**config.mk**
```make
export PLATFORM = asap7
export DESIGN_NAME = dlf_iir_serial
export DESIGN_NICKNAME = d
export VERILOG_FILES = /design/src/rtl/dlf_pkg.sv /design/src/rtl/dlf_coef_bank.sv /design/src/rtl/dlf_iir_serial.sv
export SDC_FILE = /design/constraint.sdc
export NUM_CORES = 1
export LEC_CHECK = 0
export ABC_CLOCK_PERIOD_IN_PS = 1500
export BUFFER_PORTS_ARGS = -buffer_cell BUFx4_ASAP7_75t_R
export CORE_UTILIZATION = 60
export CORNER = TC
export CTS_CLUSTER_SIZE = 16
export DETAILED_ROUTE_END_ITERATION = 6
export PLACE_DENSITY_LB_ADDON = 0.2
export SLEW_MARGIN = 20
export SYNTH_ARGS = -nofsm -noshare
export SYNTH_HDL_FRONTEND = slang
export SYNTH_SLANG_ARGS = --single-unit
```
**constraint.sdc**
```tcl
# times in ps, capacitances in fF
create_clock -name clk -period 1500 [get_ports clk]
set_input_delay 225 -clock clk [delete_from_list [all_inputs] [get_ports clk]]
set_output_delay 225 -clock clk [all_outputs]
set_load 1 [all_outputs]
```
**src/rtl/dlf_pkg.sv**
```systemverilog
// Shared types and arithmetic helpers for the serial IIR loop filter.
// Helpers work on a 64-bit signed carrier; callers size-cast the result.
package dlf_pkg;

  typedef enum logic [1:0] {
    S_IDLE = 2'd0,
    S_MAC  = 2'd1,
    S_UPD  = 2'd2
  } state_e;

  localparam int WIDE_W = 64;
  typedef logic signed [WIDE_W-1:0] wide_t;

  function automatic wide_t coef_one(input int frac);
    return wide_t'(1) <<< frac;
  endfunction

  // Coefficient address map: b_k sits at k, a_k at order+k.
  function automatic int b_idx(input int k);
    return k;
  endfunction

  function automatic int a_idx(input int k, input int order);
    return order + k;
  endfunction

  function automatic wide_t round_half_up(input wide_t a, input int frac);
    wide_t half;
    half = wide_t'(1) <<< (frac - 1);
    return (a + half) >>> frac;
  endfunction

  function automatic wide_t saturate(input wide_t v, input int w);
    wide_t hi;
    wide_t lo;
    hi = (wide_t'(1) <<< (w - 1)) - wide_t'(1);
    lo = -(wide_t'(1) <<< (w - 1));
    if (v > hi) return hi;
    if (v < lo) return lo;
    return v;
  endfunction

  function automatic wide_t to_offset(input wide_t y, input int w);
    return y ^ (wide_t'(1) <<< (w - 1));
  endfunction

endpackage

```
**src/rtl/dlf_coef_bank.sv**
```systemverilog
// Two banks of 2*ORDER+1 coefficients; reset to pass-through (b0 = 1.0).
// Writes to the bank the datapath is using are refused while it is busy.
module dlf_coef_bank
  import dlf_pkg::*;
#(
  parameter int COEF_W    = 20,
  parameter int COEF_FRAC = 18,
  parameter int ORDER     = 3
) (
  input  logic              clk,
  input  logic              rst,
  input  logic              we_i,
  input  logic              wbank_i,
  input  logic [2:0]        waddr_i,
  input  logic [COEF_W-1:0] wdata_i,
  input  logic              busy_i,
  input  logic              active_bank_i,
  output logic              err_o,
  input  logic              rbank_i,
  input  logic [2:0]        ridx_i,
  output logic [COEF_W-1:0] rdata_o
);

  localparam int NC = 2 * ORDER + 1;
  localparam logic [COEF_W-1:0] ONE = COEF_W'(coef_one(COEF_FRAC));

  logic [COEF_W-1:0] coef_q [2][NC];
  logic              err_q;
  logic              addr_ok;
  logic              wr_ok;

  assign addr_ok = (waddr_i <= 3'(NC - 1));
  assign wr_ok   = we_i && addr_ok && !(busy_i && (wbank_i == active_bank_i));

  always_ff @(posedge clk) begin
    if (rst) begin
      for (int b = 0; b < 2; b++) begin
        for (int i = 0; i < NC; i++) begin
          coef_q[b][i] <= (i == 0) ? ONE : '0;
        end
      end
      err_q <= 1'b0;
    end else begin
      err_q <= we_i && !wr_ok;
      if (wr_ok) coef_q[wbank_i][waddr_i] <= wdata_i;
    end
  end

  assign err_o   = err_q;
  assign rdata_o = coef_q[rbank_i][ridx_i];

endmodule

```
**src/rtl/dlf_iir_serial.sv**
```systemverilog
// Time-multiplexed IIR loop filter: one MAC walks b0..bN then a1..aN per sample,
// then rounds, saturates and emits an offset-binary DCO code.
module dlf_iir_serial
  import dlf_pkg::*;
#(
  parameter int IN_W      = 8,
  parameter int OUT_W     = 10,
  parameter int COEF_W    = 20,
  parameter int COEF_FRAC = 18,
  parameter int ORDER     = 3,
  parameter int ACC_W     = OUT_W + COEF_W + 3
) (
  input  logic              clk,
  input  logic              rst,
  input  logic              in_valid,
  output logic              in_ready,
  input  logic [IN_W-1:0]   in_mag,
  input  logic              in_lead,
  input  logic              bank_sel,
  input  logic              hold,
  input  logic              flush,
  input  logic              coef_we,
  input  logic              coef_bank,
  input  logic [2:0]        coef_addr,
  input  logic [COEF_W-1:0] coef_wdata,
  output logic              coef_err,
  output logic              out_valid,
  output logic [OUT_W-1:0]  out_code,
  output logic              sat_flag
);

  localparam int NC = 2 * ORDER + 1;
  localparam int PW = OUT_W + COEF_W;
  localparam logic [OUT_W-1:0] CODE_MID = {1'b1, {(OUT_W-1){1'b0}}};

  state_e                   state_q;
  logic [2:0]               k_q;
  logic                     bank_q;
  logic signed [ACC_W-1:0]  acc_q;
  logic signed [IN_W:0]     x_hist_q [ORDER+1];
  logic signed [OUT_W-1:0]  y_hist_q [1:ORDER];
  logic [OUT_W-1:0]         out_code_q;
  logic                     out_valid_q;
  logic                     sat_q;
  logic                     flush_pend_q;

  logic signed [IN_W:0]     mag_s;
  logic signed [IN_W:0]     x_in;
  logic [COEF_W-1:0]        coef;
  logic signed [OUT_W-1:0]  op;
  logic                     neg;
  logic signed [PW-1:0]     op_ext;
  logic signed [PW-1:0]     coef_ext;
  logic signed [PW-1:0]     prod;
  logic signed [ACC_W-1:0]  acc_d;
  wide_t                    v_d;
  wide_t                    y_w;
  logic signed [OUT_W-1:0]  y_d;
  logic [OUT_W-1:0]         code_d;
  logic                     sat_d;

  assign mag_s    = $signed({1'b0, in_mag});
  assign x_in     = in_lead ? mag_s : -mag_s;
  assign in_ready = (state_q == S_IDLE) && !hold && !flush && !flush_pend_q && !rst;

  dlf_coef_bank #(
    .COEF_W    (COEF_W),
    .COEF_FRAC (COEF_FRAC),
    .ORDER     (ORDER)
  ) u_coef (
    .clk           (clk),
    .rst           (rst),
    .we_i          (coef_we),
    .wbank_i       (coef_bank),
    .waddr_i       (coef_addr),
    .wdata_i       (coef_wdata),
    .busy_i        (state_q != S_IDLE),
    .active_bank_i (bank_q),
    .err_o         (coef_err),
    .rbank_i       (bank_q),
    .ridx_i        (k_q),
    .rdata_o       (coef)
  );

  // Coefficient index equals k, so only the history operand needs muxing.
  always_comb begin
    op  = '0;
    neg = 1'b0;
    for (int i = 0; i <= ORDER; i++) begin
      if (k_q == 3'(b_idx(i))) op = OUT_W'(x_hist_q[i]);
    end
    for (int i = 1; i <= ORDER; i++) begin
      if (k_q == 3'(a_idx(i, ORDER))) begin
        op  = y_hist_q[i];
        neg = 1'b1;
      end
    end
  end

  assign op_ext   = {{COEF_W{op[OUT_W-1]}}, op};
  assign coef_ext = {{OUT_W{coef[COEF_W-1]}}, coef};
  assign prod     = op_ext * coef_ext;
  assign acc_d    = neg ? (acc_q - ACC_W'(prod)) : (acc_q + ACC_W'(prod));

  assign v_d    = round_half_up(wide_t'(acc_q), COEF_FRAC);
  assign y_w    = saturate(v_d, OUT_W);
  assign y_d    = OUT_W'(y_w);
  assign code_d = OUT_W'(to_offset(y_w, OUT_W));
  assign sat_d  = (v_d != y_w);

  always_ff @(posedge clk) begin
    if (rst) begin
      state_q      <= S_IDLE;
      k_q          <= '0;
      bank_q       <= 1'b0;
      acc_q        <= '0;
      for (int i = 0; i <= ORDER; i++) x_hist_q[i] <= '0;
      for (int i = 1; i <= ORDER; i++) y_hist_q[i] <= '0;
      out_code_q   <= CODE_MID;
      out_valid_q  <= 1'b0;
      sat_q        <= 1'b0;
      flush_pend_q <= 1'b0;
    end else begin
      out_valid_q <= 1'b0;
      case (state_q)
        S_IDLE: begin
          if (flush || flush_pend_q) begin
            for (int i = 0; i <= ORDER; i++) x_hist_q[i] <= '0;
            for (int i = 1; i <= ORDER; i++) y_hist_q[i] <= '0;
            out_code_q   <= CODE_MID;
            sat_q        <= 1'b0;
            flush_pend_q <= 1'b0;
          end else if (in_valid && in_ready) begin
            x_hist_q[0] <= x_in;
            bank_q      <= bank_sel;
            acc_q       <= '0;
            k_q         <= '0;
            state_q     <= S_MAC;
          end
        end
        S_MAC: begin
          if (flush) flush_pend_q <= 1'b1;
          acc_q <= acc_d;
          k_q   <= k_q + 3'd1;
          if (k_q == 3'(NC - 1)) state_q <= S_UPD;
        end
        S_UPD: begin
          if (flush) flush_pend_q <= 1'b1;
          for (int i = 1; i <= ORDER; i++) x_hist_q[i] <= x_hist_q[i-1];
          for (int i = 2; i <= ORDER; i++) y_hist_q[i] <= y_hist_q[i-1];
          y_hist_q[1] <= y_d;
          out_code_q  <= code_d;
          sat_q       <= sat_d;
          out_valid_q <= 1'b1;
          state_q     <= S_IDLE;
        end
        default: state_q <= S_IDLE;
      endcase
    end
  end

  assign out_code  = out_code_q;
  assign out_valid = out_valid_q;
  assign sat_flag  = sat_q;

endmodule

```
==> results of run 1 <==
==> layout make-up <==
cell class / instances / area (um2) / area share
timing repair buffer: 139 / 14.35 / 0.03354
clock buffer: 51 / 10.47 / 0.02447
tap: 241 / 7.028 / 0.01643
inverter: 362 / 15.94 / 0.03726
clock inverter: 3 / 0.6853 / 0.001602
sequential: 400 / 116.7 / 0.2728
multi-input combinational: 2234 / 262.6 / 0.6139
==> report_power, final <==
group,switching [uW],internal (uW),total [uW]
sequential,9.28,331,340
clock,120,142,262
combinational,160,142,302
total,289,615,904
==> cells by family (layout without fill, tap and decap cells) <==
kind of cell,after synthesis,count (layout),share of synthesized area
flops,400,400,0.2831
buf+inv,594,555,0.08054
compound gates,1013,1013,0.2913
simple gates,847,847,0.1842
fa+ha+maj,212,212,0.09777
xor+xnor,162,162,0.06309
==> through the flow <==
stage | power [uW] | setup slack, ps | utilization | cell area, um2 | setup TNS [ps]
after global routing | 923.7 | 4.338 | 0.6314 | 427.7 | 0
after CTS | 900.7 | 2.412 | 0.6285 | 425.8 | 0
after floorplan | 615.3 | 55.06 | - | 412.0 | 0
after global placement | 643.5 | 21.70 | 0.6108 | 413.8 | 0
after detailed placement | 648.0 | -1.406 | 0.6119 | 414.5 | -1.406
final | 904.5 | 41.28 | 0.6314 | 427.7 | 0
==> final timing paths <==
| check | start | to | slack (ps) | depth (start not counted) |
|---|---|---|---|---|
| worst min-delay path | u_coef.coef_q[1][26] | u_coef.coef_q[1][26] | 52 | 1 |
| worst max register to register | k_q[0] | acc_q[32] | 41 | 42 |
| worst min register to register | u_coef.coef_q[1][26] | u_coef.coef_q[1][26] | 52 | 1 |
| worst max-delay path | k_q[0] | acc_q[32] | 41 | 42 |
==> layer usage <==
metal | share of wire | up-vias | GRT usage
M1 | - | 10480 | -
M2 | 0.33 | 16370 | 0.3085
M3 | 0.53 | 1928 | 0.3117
M4 | 0.11 | 183 | 0.03390
M5 | 0.022 | 2 | 0.02109
M6 | 0 | 2 | 0
M7 | 0.00043 | - | 0.0005612
==> cells in the mapped netlist, types with 21 or more instances <==
cell type | instances | share of area
AND2x2 | 290 | 0.062
AND3x1 | 64 | 0.014
AO21x1 | 211 | 0.045
AOI21x1 | 45 | 0.013
BUFx2 | 221 | 0.039
DFFHQNx1 | 400 | 0.28
FAx1 | 171 | 0.085
INVx1 | 359 | 0.038
MAJx2 | 41 | 0.013
NAND2x1 | 126 | 0.027
NOR2x1 | 111 | 0.024
OA211x2 | 87 | 0.025
OA21x2 | 179 | 0.044
OA222x2 | 21 | 0.0089
OA22x2 | 55 | 0.019
OAI21x1 | 216 | 0.061
OAI22x1 | 129 | 0.046
OR2x2 | 55 | 0.012
OR3x1 | 132 | 0.028
OR4x1 | 24 | 0.0059
XNOR2x2 | 122 | 0.047
XOR2x2 | 39 | 0.015
==> registers in the layout, summed over array words and instances, names as in the netlist, named ones only <==
| signal | count |
|---|---|
| x_hist_q | 36 |
| u_coef.err_o | 1 |
| sat_flag | 1 |
| flush_pend_q | 1 |
| state_q | 2 |
| out_valid | 1 |
| bank_q | 1 |
| out_code | 10 |
| acc_q | 33 |
| y_hist_q | 30 |
| u_coef.coef_q | 280 |
| k_q | 3 |
==> critical path: cells and delay by family (launching register included) <==
family / cells / cell delay, ps
buffers and inverters: 7 / 157
flip-flops: 1 / 73
AO/OA/AOI/OAI: 9 / 263
adder cells (fa/ha/maj): 8 / 343
XOR/XNOR: 6 / 219
AND/OR/NAND/NOR: 12 / 369
==> timing repair <==
| item | 4_1_cts | 5_1_grt |
|---|---|---|
| hold buffers | 0 | 0 |
| endpoints found under the setup margin | 1 | 9 |
| pin swaps | 1 | 8 |
| setup buffers | 1 | 10 |
| gates resized for setup | 0 | 10 |
==> metrics list, run 1 <==
- The run finished with clean final reports.
- Total routing usage reported by global routing: 0.1399
- Deepest level of the CTS H-tree: 1
- The worst setup path is of the reg2reg kind.
- Along the worst path, the maximum fanout reaches 31.
- Buffers placed on the I/O ports in this run total 53.
- Vias in the first global route: roughly 27000
- Summed over all layers, the routed wires come to ~9.4 mm.
* Path type of the worst min-delay path: reg2reg
- Of the synthesized area, sequential elements account for 0.2831.
- The detail route stage leaves a number of antenna-violating nets equal to 0.
- The tree is rooted in a BUFx8.
- Avg Inst Size Synth: roughly 0.13 um2
- Post-route DRC violation count: 0
* Filler cells: 3391
- In this run, synthesis produced a sequential element count of 400.
- Largest net degree at the start of global routing: between 60 and 70
* Critical path's slowest cell: DFFHQNx2
* Net count of the mapped netlist: 3439
- Worst setup EP type: flip-flop
- The clock reaches the later pin of the worst-skew pair after 108 ps.
- Die boundary height: 28.21 um
- Placement Rows: 96
- For the final database, setup skew stands at 15.36 ps.
* M2 wire length: 3.120 mm
* Most frequent cells in the layout: DFFHQNx1 (396), INVx1 (358), AND2x2 (290)
- Post-DP HPWL: 6.807 mm
- The most used flip-flop cell after synthesis is DFFHQNx1.
- In the final layout, the share of cells above drive strength 1 is 0.3537.
* Slew at the pin with the worst max-slew slack: 256.9 ps
- The count of final max-slew check failures came to 0.
- Number of max-cap violations: 0
- Summed over all nets, wire length on M4 after detailed routing comes to around 1.1 mm.
- Die Area: 795.5 um2
- Post-layout instance count excluding filler cells: roughly 3400
- The worst setup path is launched from a flip-flop.
* Final hold slack: between 50 and 60 ps
- Netlist cell types: 44
- Data on the critical path is required at its endpoint by 1588 ps.
- The first global-routing pass estimated 14.45 mm of wire.
* Effective utilization at floorplan: 0.6082
* Cell count after synthesis: between 3000 and 4000
- Horizontal die dimension: 28.21 um
- Pwr/cell area: around 2100 nW/um2
- In this run the count of I/O pins placed on the die edge is 54.
- Average wire length per cell after detail routing: 2.740 um
- Clock slew at reported path FFs: 15 ps
- Setup violations remaining at the end of the flow were counted as 0.
- Detailed Routing Iterations Pass 1: 4
- Headroom to the max-slew limit: 0.1971
* Nets: 3377
* Minimum period implied by the final worst setup slack: approximately 1500 ps
- Leaving out fill and tap cells, the most frequent cell in the layout is DFFHQNx1.
* Fmax: around 0.69 GHz
- Synthesized area: approximately 410 um2
- Setup repair after global routing left no endpoint under its margin.
- Total CTS buffers: 29
- Count of final hold-check violations: 0
- # clock sinks: 400
- Data on the critical path arrives at its endpoint at 1547 ps.
- Crit share post-route: 0.9725
- Compared with the post-synthesis result, the final layout area differs by 3.807%.
* Core outline area: 677.4 um2
* Detailed-route via count: 28960
- Final weighted congestion in routability-driven placement: between 0.5 and 0.6
- For this run the aggregate overflow at the end of global routing stands at 0.
* Max clock buf depth: 3
- Most Frequent Cell on Critical Path: FAx1
- The number of placed instances, taps included, is about 3400.
* 1st-iter DRT viols: around 750
- M3 wire length: ~5 mm
* Leakage Power: 0.4288 uW
- Ys Warns: 2
* Worst ir drop on vdd: about 0.0014 V
- The repair_antennas step left the layout with diodes totalling 0.
- In the routed layout, each cell is associated on average with a via count of 8.444.
- After synthesis, the share of flip-flops with an asynchronous set or reset is 0.
- TritonCTS built the clock tree.
- Maximum single-stage delay on the critical path: ~73 ps
Note: power is estimated with default switching activity, not from simulation.
==> run 2: changes to the inputs <==
Settings changed: CTS_BUF_LIST from default to BUFx4_ASAP7_75t_R BUFx8_ASAP7_75t_R BUFx16f_ASAP7_75t_R.
==> metrics list, run 2 (same netlist as run 1, synthesis figures left out) <==
- The total power was 915.9 uW (+1.3%).
- Count of final hold-check violations: 0 (unchanged)
* Clock slew at reported path FFs: 15 ps (about the same)
* Clock tree from TritonCTS: built
- Startpoint Class: flip-flop
- The worst clock skew came to 15.27 ps (-0.09430 ps).
* Pwr/cell area: 2138 nW/um2 (+1.1%)
* Filler cells: 3385 (-0.18%)
- Final slew viol count: 0 (unchanged)
- The smallest setup slack after layout was 43.21 ps (+1.936 ps).
* Die Area: 795.5 um2 (unchanged)
- Deepest level of the CTS H-tree: 1 (unchanged)
* Vias in the first global route: 26740 (unchanged)
* Largest registers: u_coef.coef_q x280, x_hist_q x36, acc_q x33
- # clock sinks: 400 (unchanged)
* Most flops, register: u_coef.coef_q
* Detailed-route via count: 28940 (-0.073%)
- Number of top-level pins: 54 (unchanged)
- Total Neg Setup Slack: 0 ps (unchanged)
- Switching Fraction: 0.3156 (-0.003968)
* Detailed Routing Iterations Pass 1: 7 (+3)
- The worst vdd rail ir drop was 0.001323 V (-2.1%).
- The starting density of the core is 0.6082 (unchanged).
* Endpoint of the worst register-to-register path: acc_q[32]
* Headroom to the max-slew limit: 0.2221 (+0.02493)
- Worst R2R Setup Slack: 43 ps (+2 ps)
* Area added between synthesis and finish: 3.963%
* Placement Rows: 96 (unchanged)
* Sequential cell area: 116.7 um2 (unchanged)
- Final weighted congestion in routability-driven placement: 0.5935 (unchanged)
* Path type of the worst min-delay path: reg2reg
- The floorplan die height was 28.21 um (unchanged).
- The residual antenna-violating net count after detailed routing was 0 (unchanged).
* Horizontal die dimension: 28.21 um (unchanged)
* Post-DP HPWL: 6.807 mm (unchanged)
- Share of final-layout standard cells stronger than drive strength 1: 0.3537 (unchanged)
* WS Path Type: reg2reg
- Required time of the worst setup path: 1590 ps (about the same)
- Among all stages on the critical path, the largest delay is contributed by DFFHQNx2.
* Leakage Power: 0.4300 uW (+0.26%)
- Most frequent standard cell in the layout excluding fill and tap cells: DFFHQNx1
* Nets: 3377 (unchanged)
- The number of max-cap violations is 0 (unchanged).
- The slew at the pin closest to its max-slew limit was 248.9 ps (-7.977 ps).
- STA classifies the critical path endpoint as a flip-flop.
- The final routed wirelength across all metal layers is 9.397 mm (about the same).
- The first-pass GRT wire length was 14.46 mm (about the same).
* Placement-stage worst setup slack: -1.406 ps (unchanged)
* Number of flip-flops under the largest register name: 280 (unchanged)
* Data arrival time of the worst path: 1546 ps (about the same)
* Max clock buf depth: 3 (unchanged)
- Diodes inserted: 0 (unchanged)
- Number of I/O port buffers: 53 (unchanged)
- The maximum number of pins on one net before global-route repair was 64 (unchanged).
- The library cells used most frequently in the layout, excluding fill and tap cells, are DFFHQNx1 (396), INVx1 (358), AND2x2 (290).
- Crit Reg-Reg Startpoint: k_q[0]
- Run status: complete, no violations
- Post-route DRC violation count: 0 (unchanged)
* Average wire length per cell after detail routing: 2.740 um (about the same)
- The latest clock arrival within the worst-skew pair came to 108 ps (about the same).
- The logic depth of the worst register-to-register path is 37 (-12%).
* Core outline area: 677.4 um2 (unchanged)
* Post-CTS Hold Fix Bufs: 0 (unchanged)
* 1st-iter DRT viols: 724 (-2.8%)
- The reported net switching power came to 289.0 uW (about the same).
* Part of the power in combinational logic: 0.330 (-0.004)
- The via-per-instance ratio is 8.438 (about the same).
* Final number of setup-violating endpoints: 0 (unchanged)
- Total CTS buffers: 29 (unchanged)
* Proportion of power drawn by the clock network: 0.298 (+0.009)
* Area of the multi-input gates: 262.6 um2 (unchanged)
* Endpoint of the worst setup timing path: acc_q[32]
* Maximum single-stage delay on the critical path: 73 ps (about the same)
* Part of the power in registers: 0.372 (-0.004)
- Unrepaired setup endpoints after global routing: no
- The maximum fanout along the worst path was 31 (unchanged).
* Grt total ovfl: 0 (unchanged)
- The final period demand of the worst path is 1457 ps (-1.936 ps).
* Clock root buffer master: BUFx8
* Critical Path Source: k_q[0]
- Among the stages of the critical path, the cell type that occurs most often is FAx1.
- The final worst-path cycle share is 0.9712 (-0.001290).
* Total routing usage reported by global routing: 0.1399 (about the same)
* Fmax: 0.6864 GHz (+0.13%)
- Cell internal pwr: 626.4 uW (+1.9%)
-- run 2: metrics by stage --
stage	util	hold slack [ps]	cells	cell area [um2]
after floorplan	-	50.19	3228	412.0
after detailed placement	0.6119	52.20	3363	414.5
after CTS	0.6294	52.07	3418	426.4
final	0.6323	52.01	3430	428.4
after global routing	0.6323	53.62	3430	428.4
after global placement	0.6108	51.64	3357	413.8
-- run 2: layer usage --
| layer | up-vias | global-route usage | wire, um |
|---|---|---|---|
| M5 | 2 | 0.02114 | 215 |
| M4 | 196 | 0.03463 | 1098 |
| M2 | 16360 | 0.3081 | 3089 |
| M7 | - | 0.0005612 | 4 |
| M1 | 10480 | - | - |
| M6 | 2 | 0 | 0 |
| M3 | 1903 | 0.3115 | 4989 |
-- run 2: worst min-delay path by stage --
stage          cells after the start  slack (ps)                   end                 start
2_1_floorplan                      1          50              sat_flag              sat_flag
3_3_place_gp                       1          52  u_coef.coef_q[1][29]  u_coef.coef_q[1][29]
3_5_place_dp                       1          52  u_coef.coef_q[1][38]  u_coef.coef_q[1][38]
4_1_cts                            1          52  u_coef.coef_q[1][26]  u_coef.coef_q[1][26]
5_1_grt                            1          54  u_coef.coef_q[1][18]  u_coef.coef_q[1][18]
6_report                           1          52  u_coef.coef_q[1][26]  u_coef.coef_q[1][26]
-- run 2: cell type report --
| type | count | area share |
|---|---|---|
| clock buffer | 51 | 0.02594 |
| clock inverter | 3 | 0.001600 |
| inverter | 362 | 0.03720 |
| multi-input combinational | 2234 | 0.6129 |
| sequential | 400 | 0.2724 |
| tap | 241 | 0.01641 |
| timing repair buffer | 139 | 0.03349 |
-- run 2: power groups by stage --
stage	sequential, uW	clock [uW]	combinational, uW
after floorplan	347	0	268
after global placement	350	0	294
after detailed placement	350	0	298
after CTS	341	273	298
after global routing	340	282	312
final	340	273	302
-- run 2: worst max-delay path: cells and delay by family, from the launching register on --
kind	cells	cell delay, ps
AOI/OAI and AO/OA	10	310
xor gates and xnor gates	4	154
adders and majority gates	8	352
buffers and inverters	4	116
DFF	1	73
and+or+nand+nor	11	415
-- run 2: repair_timing --
item / in CTS / in global routing
pin swaps: 1 / 8
resized for setup: 0 / 10
setup buffers: 1 / 10
endpoints found under the setup margin: 1 / 9
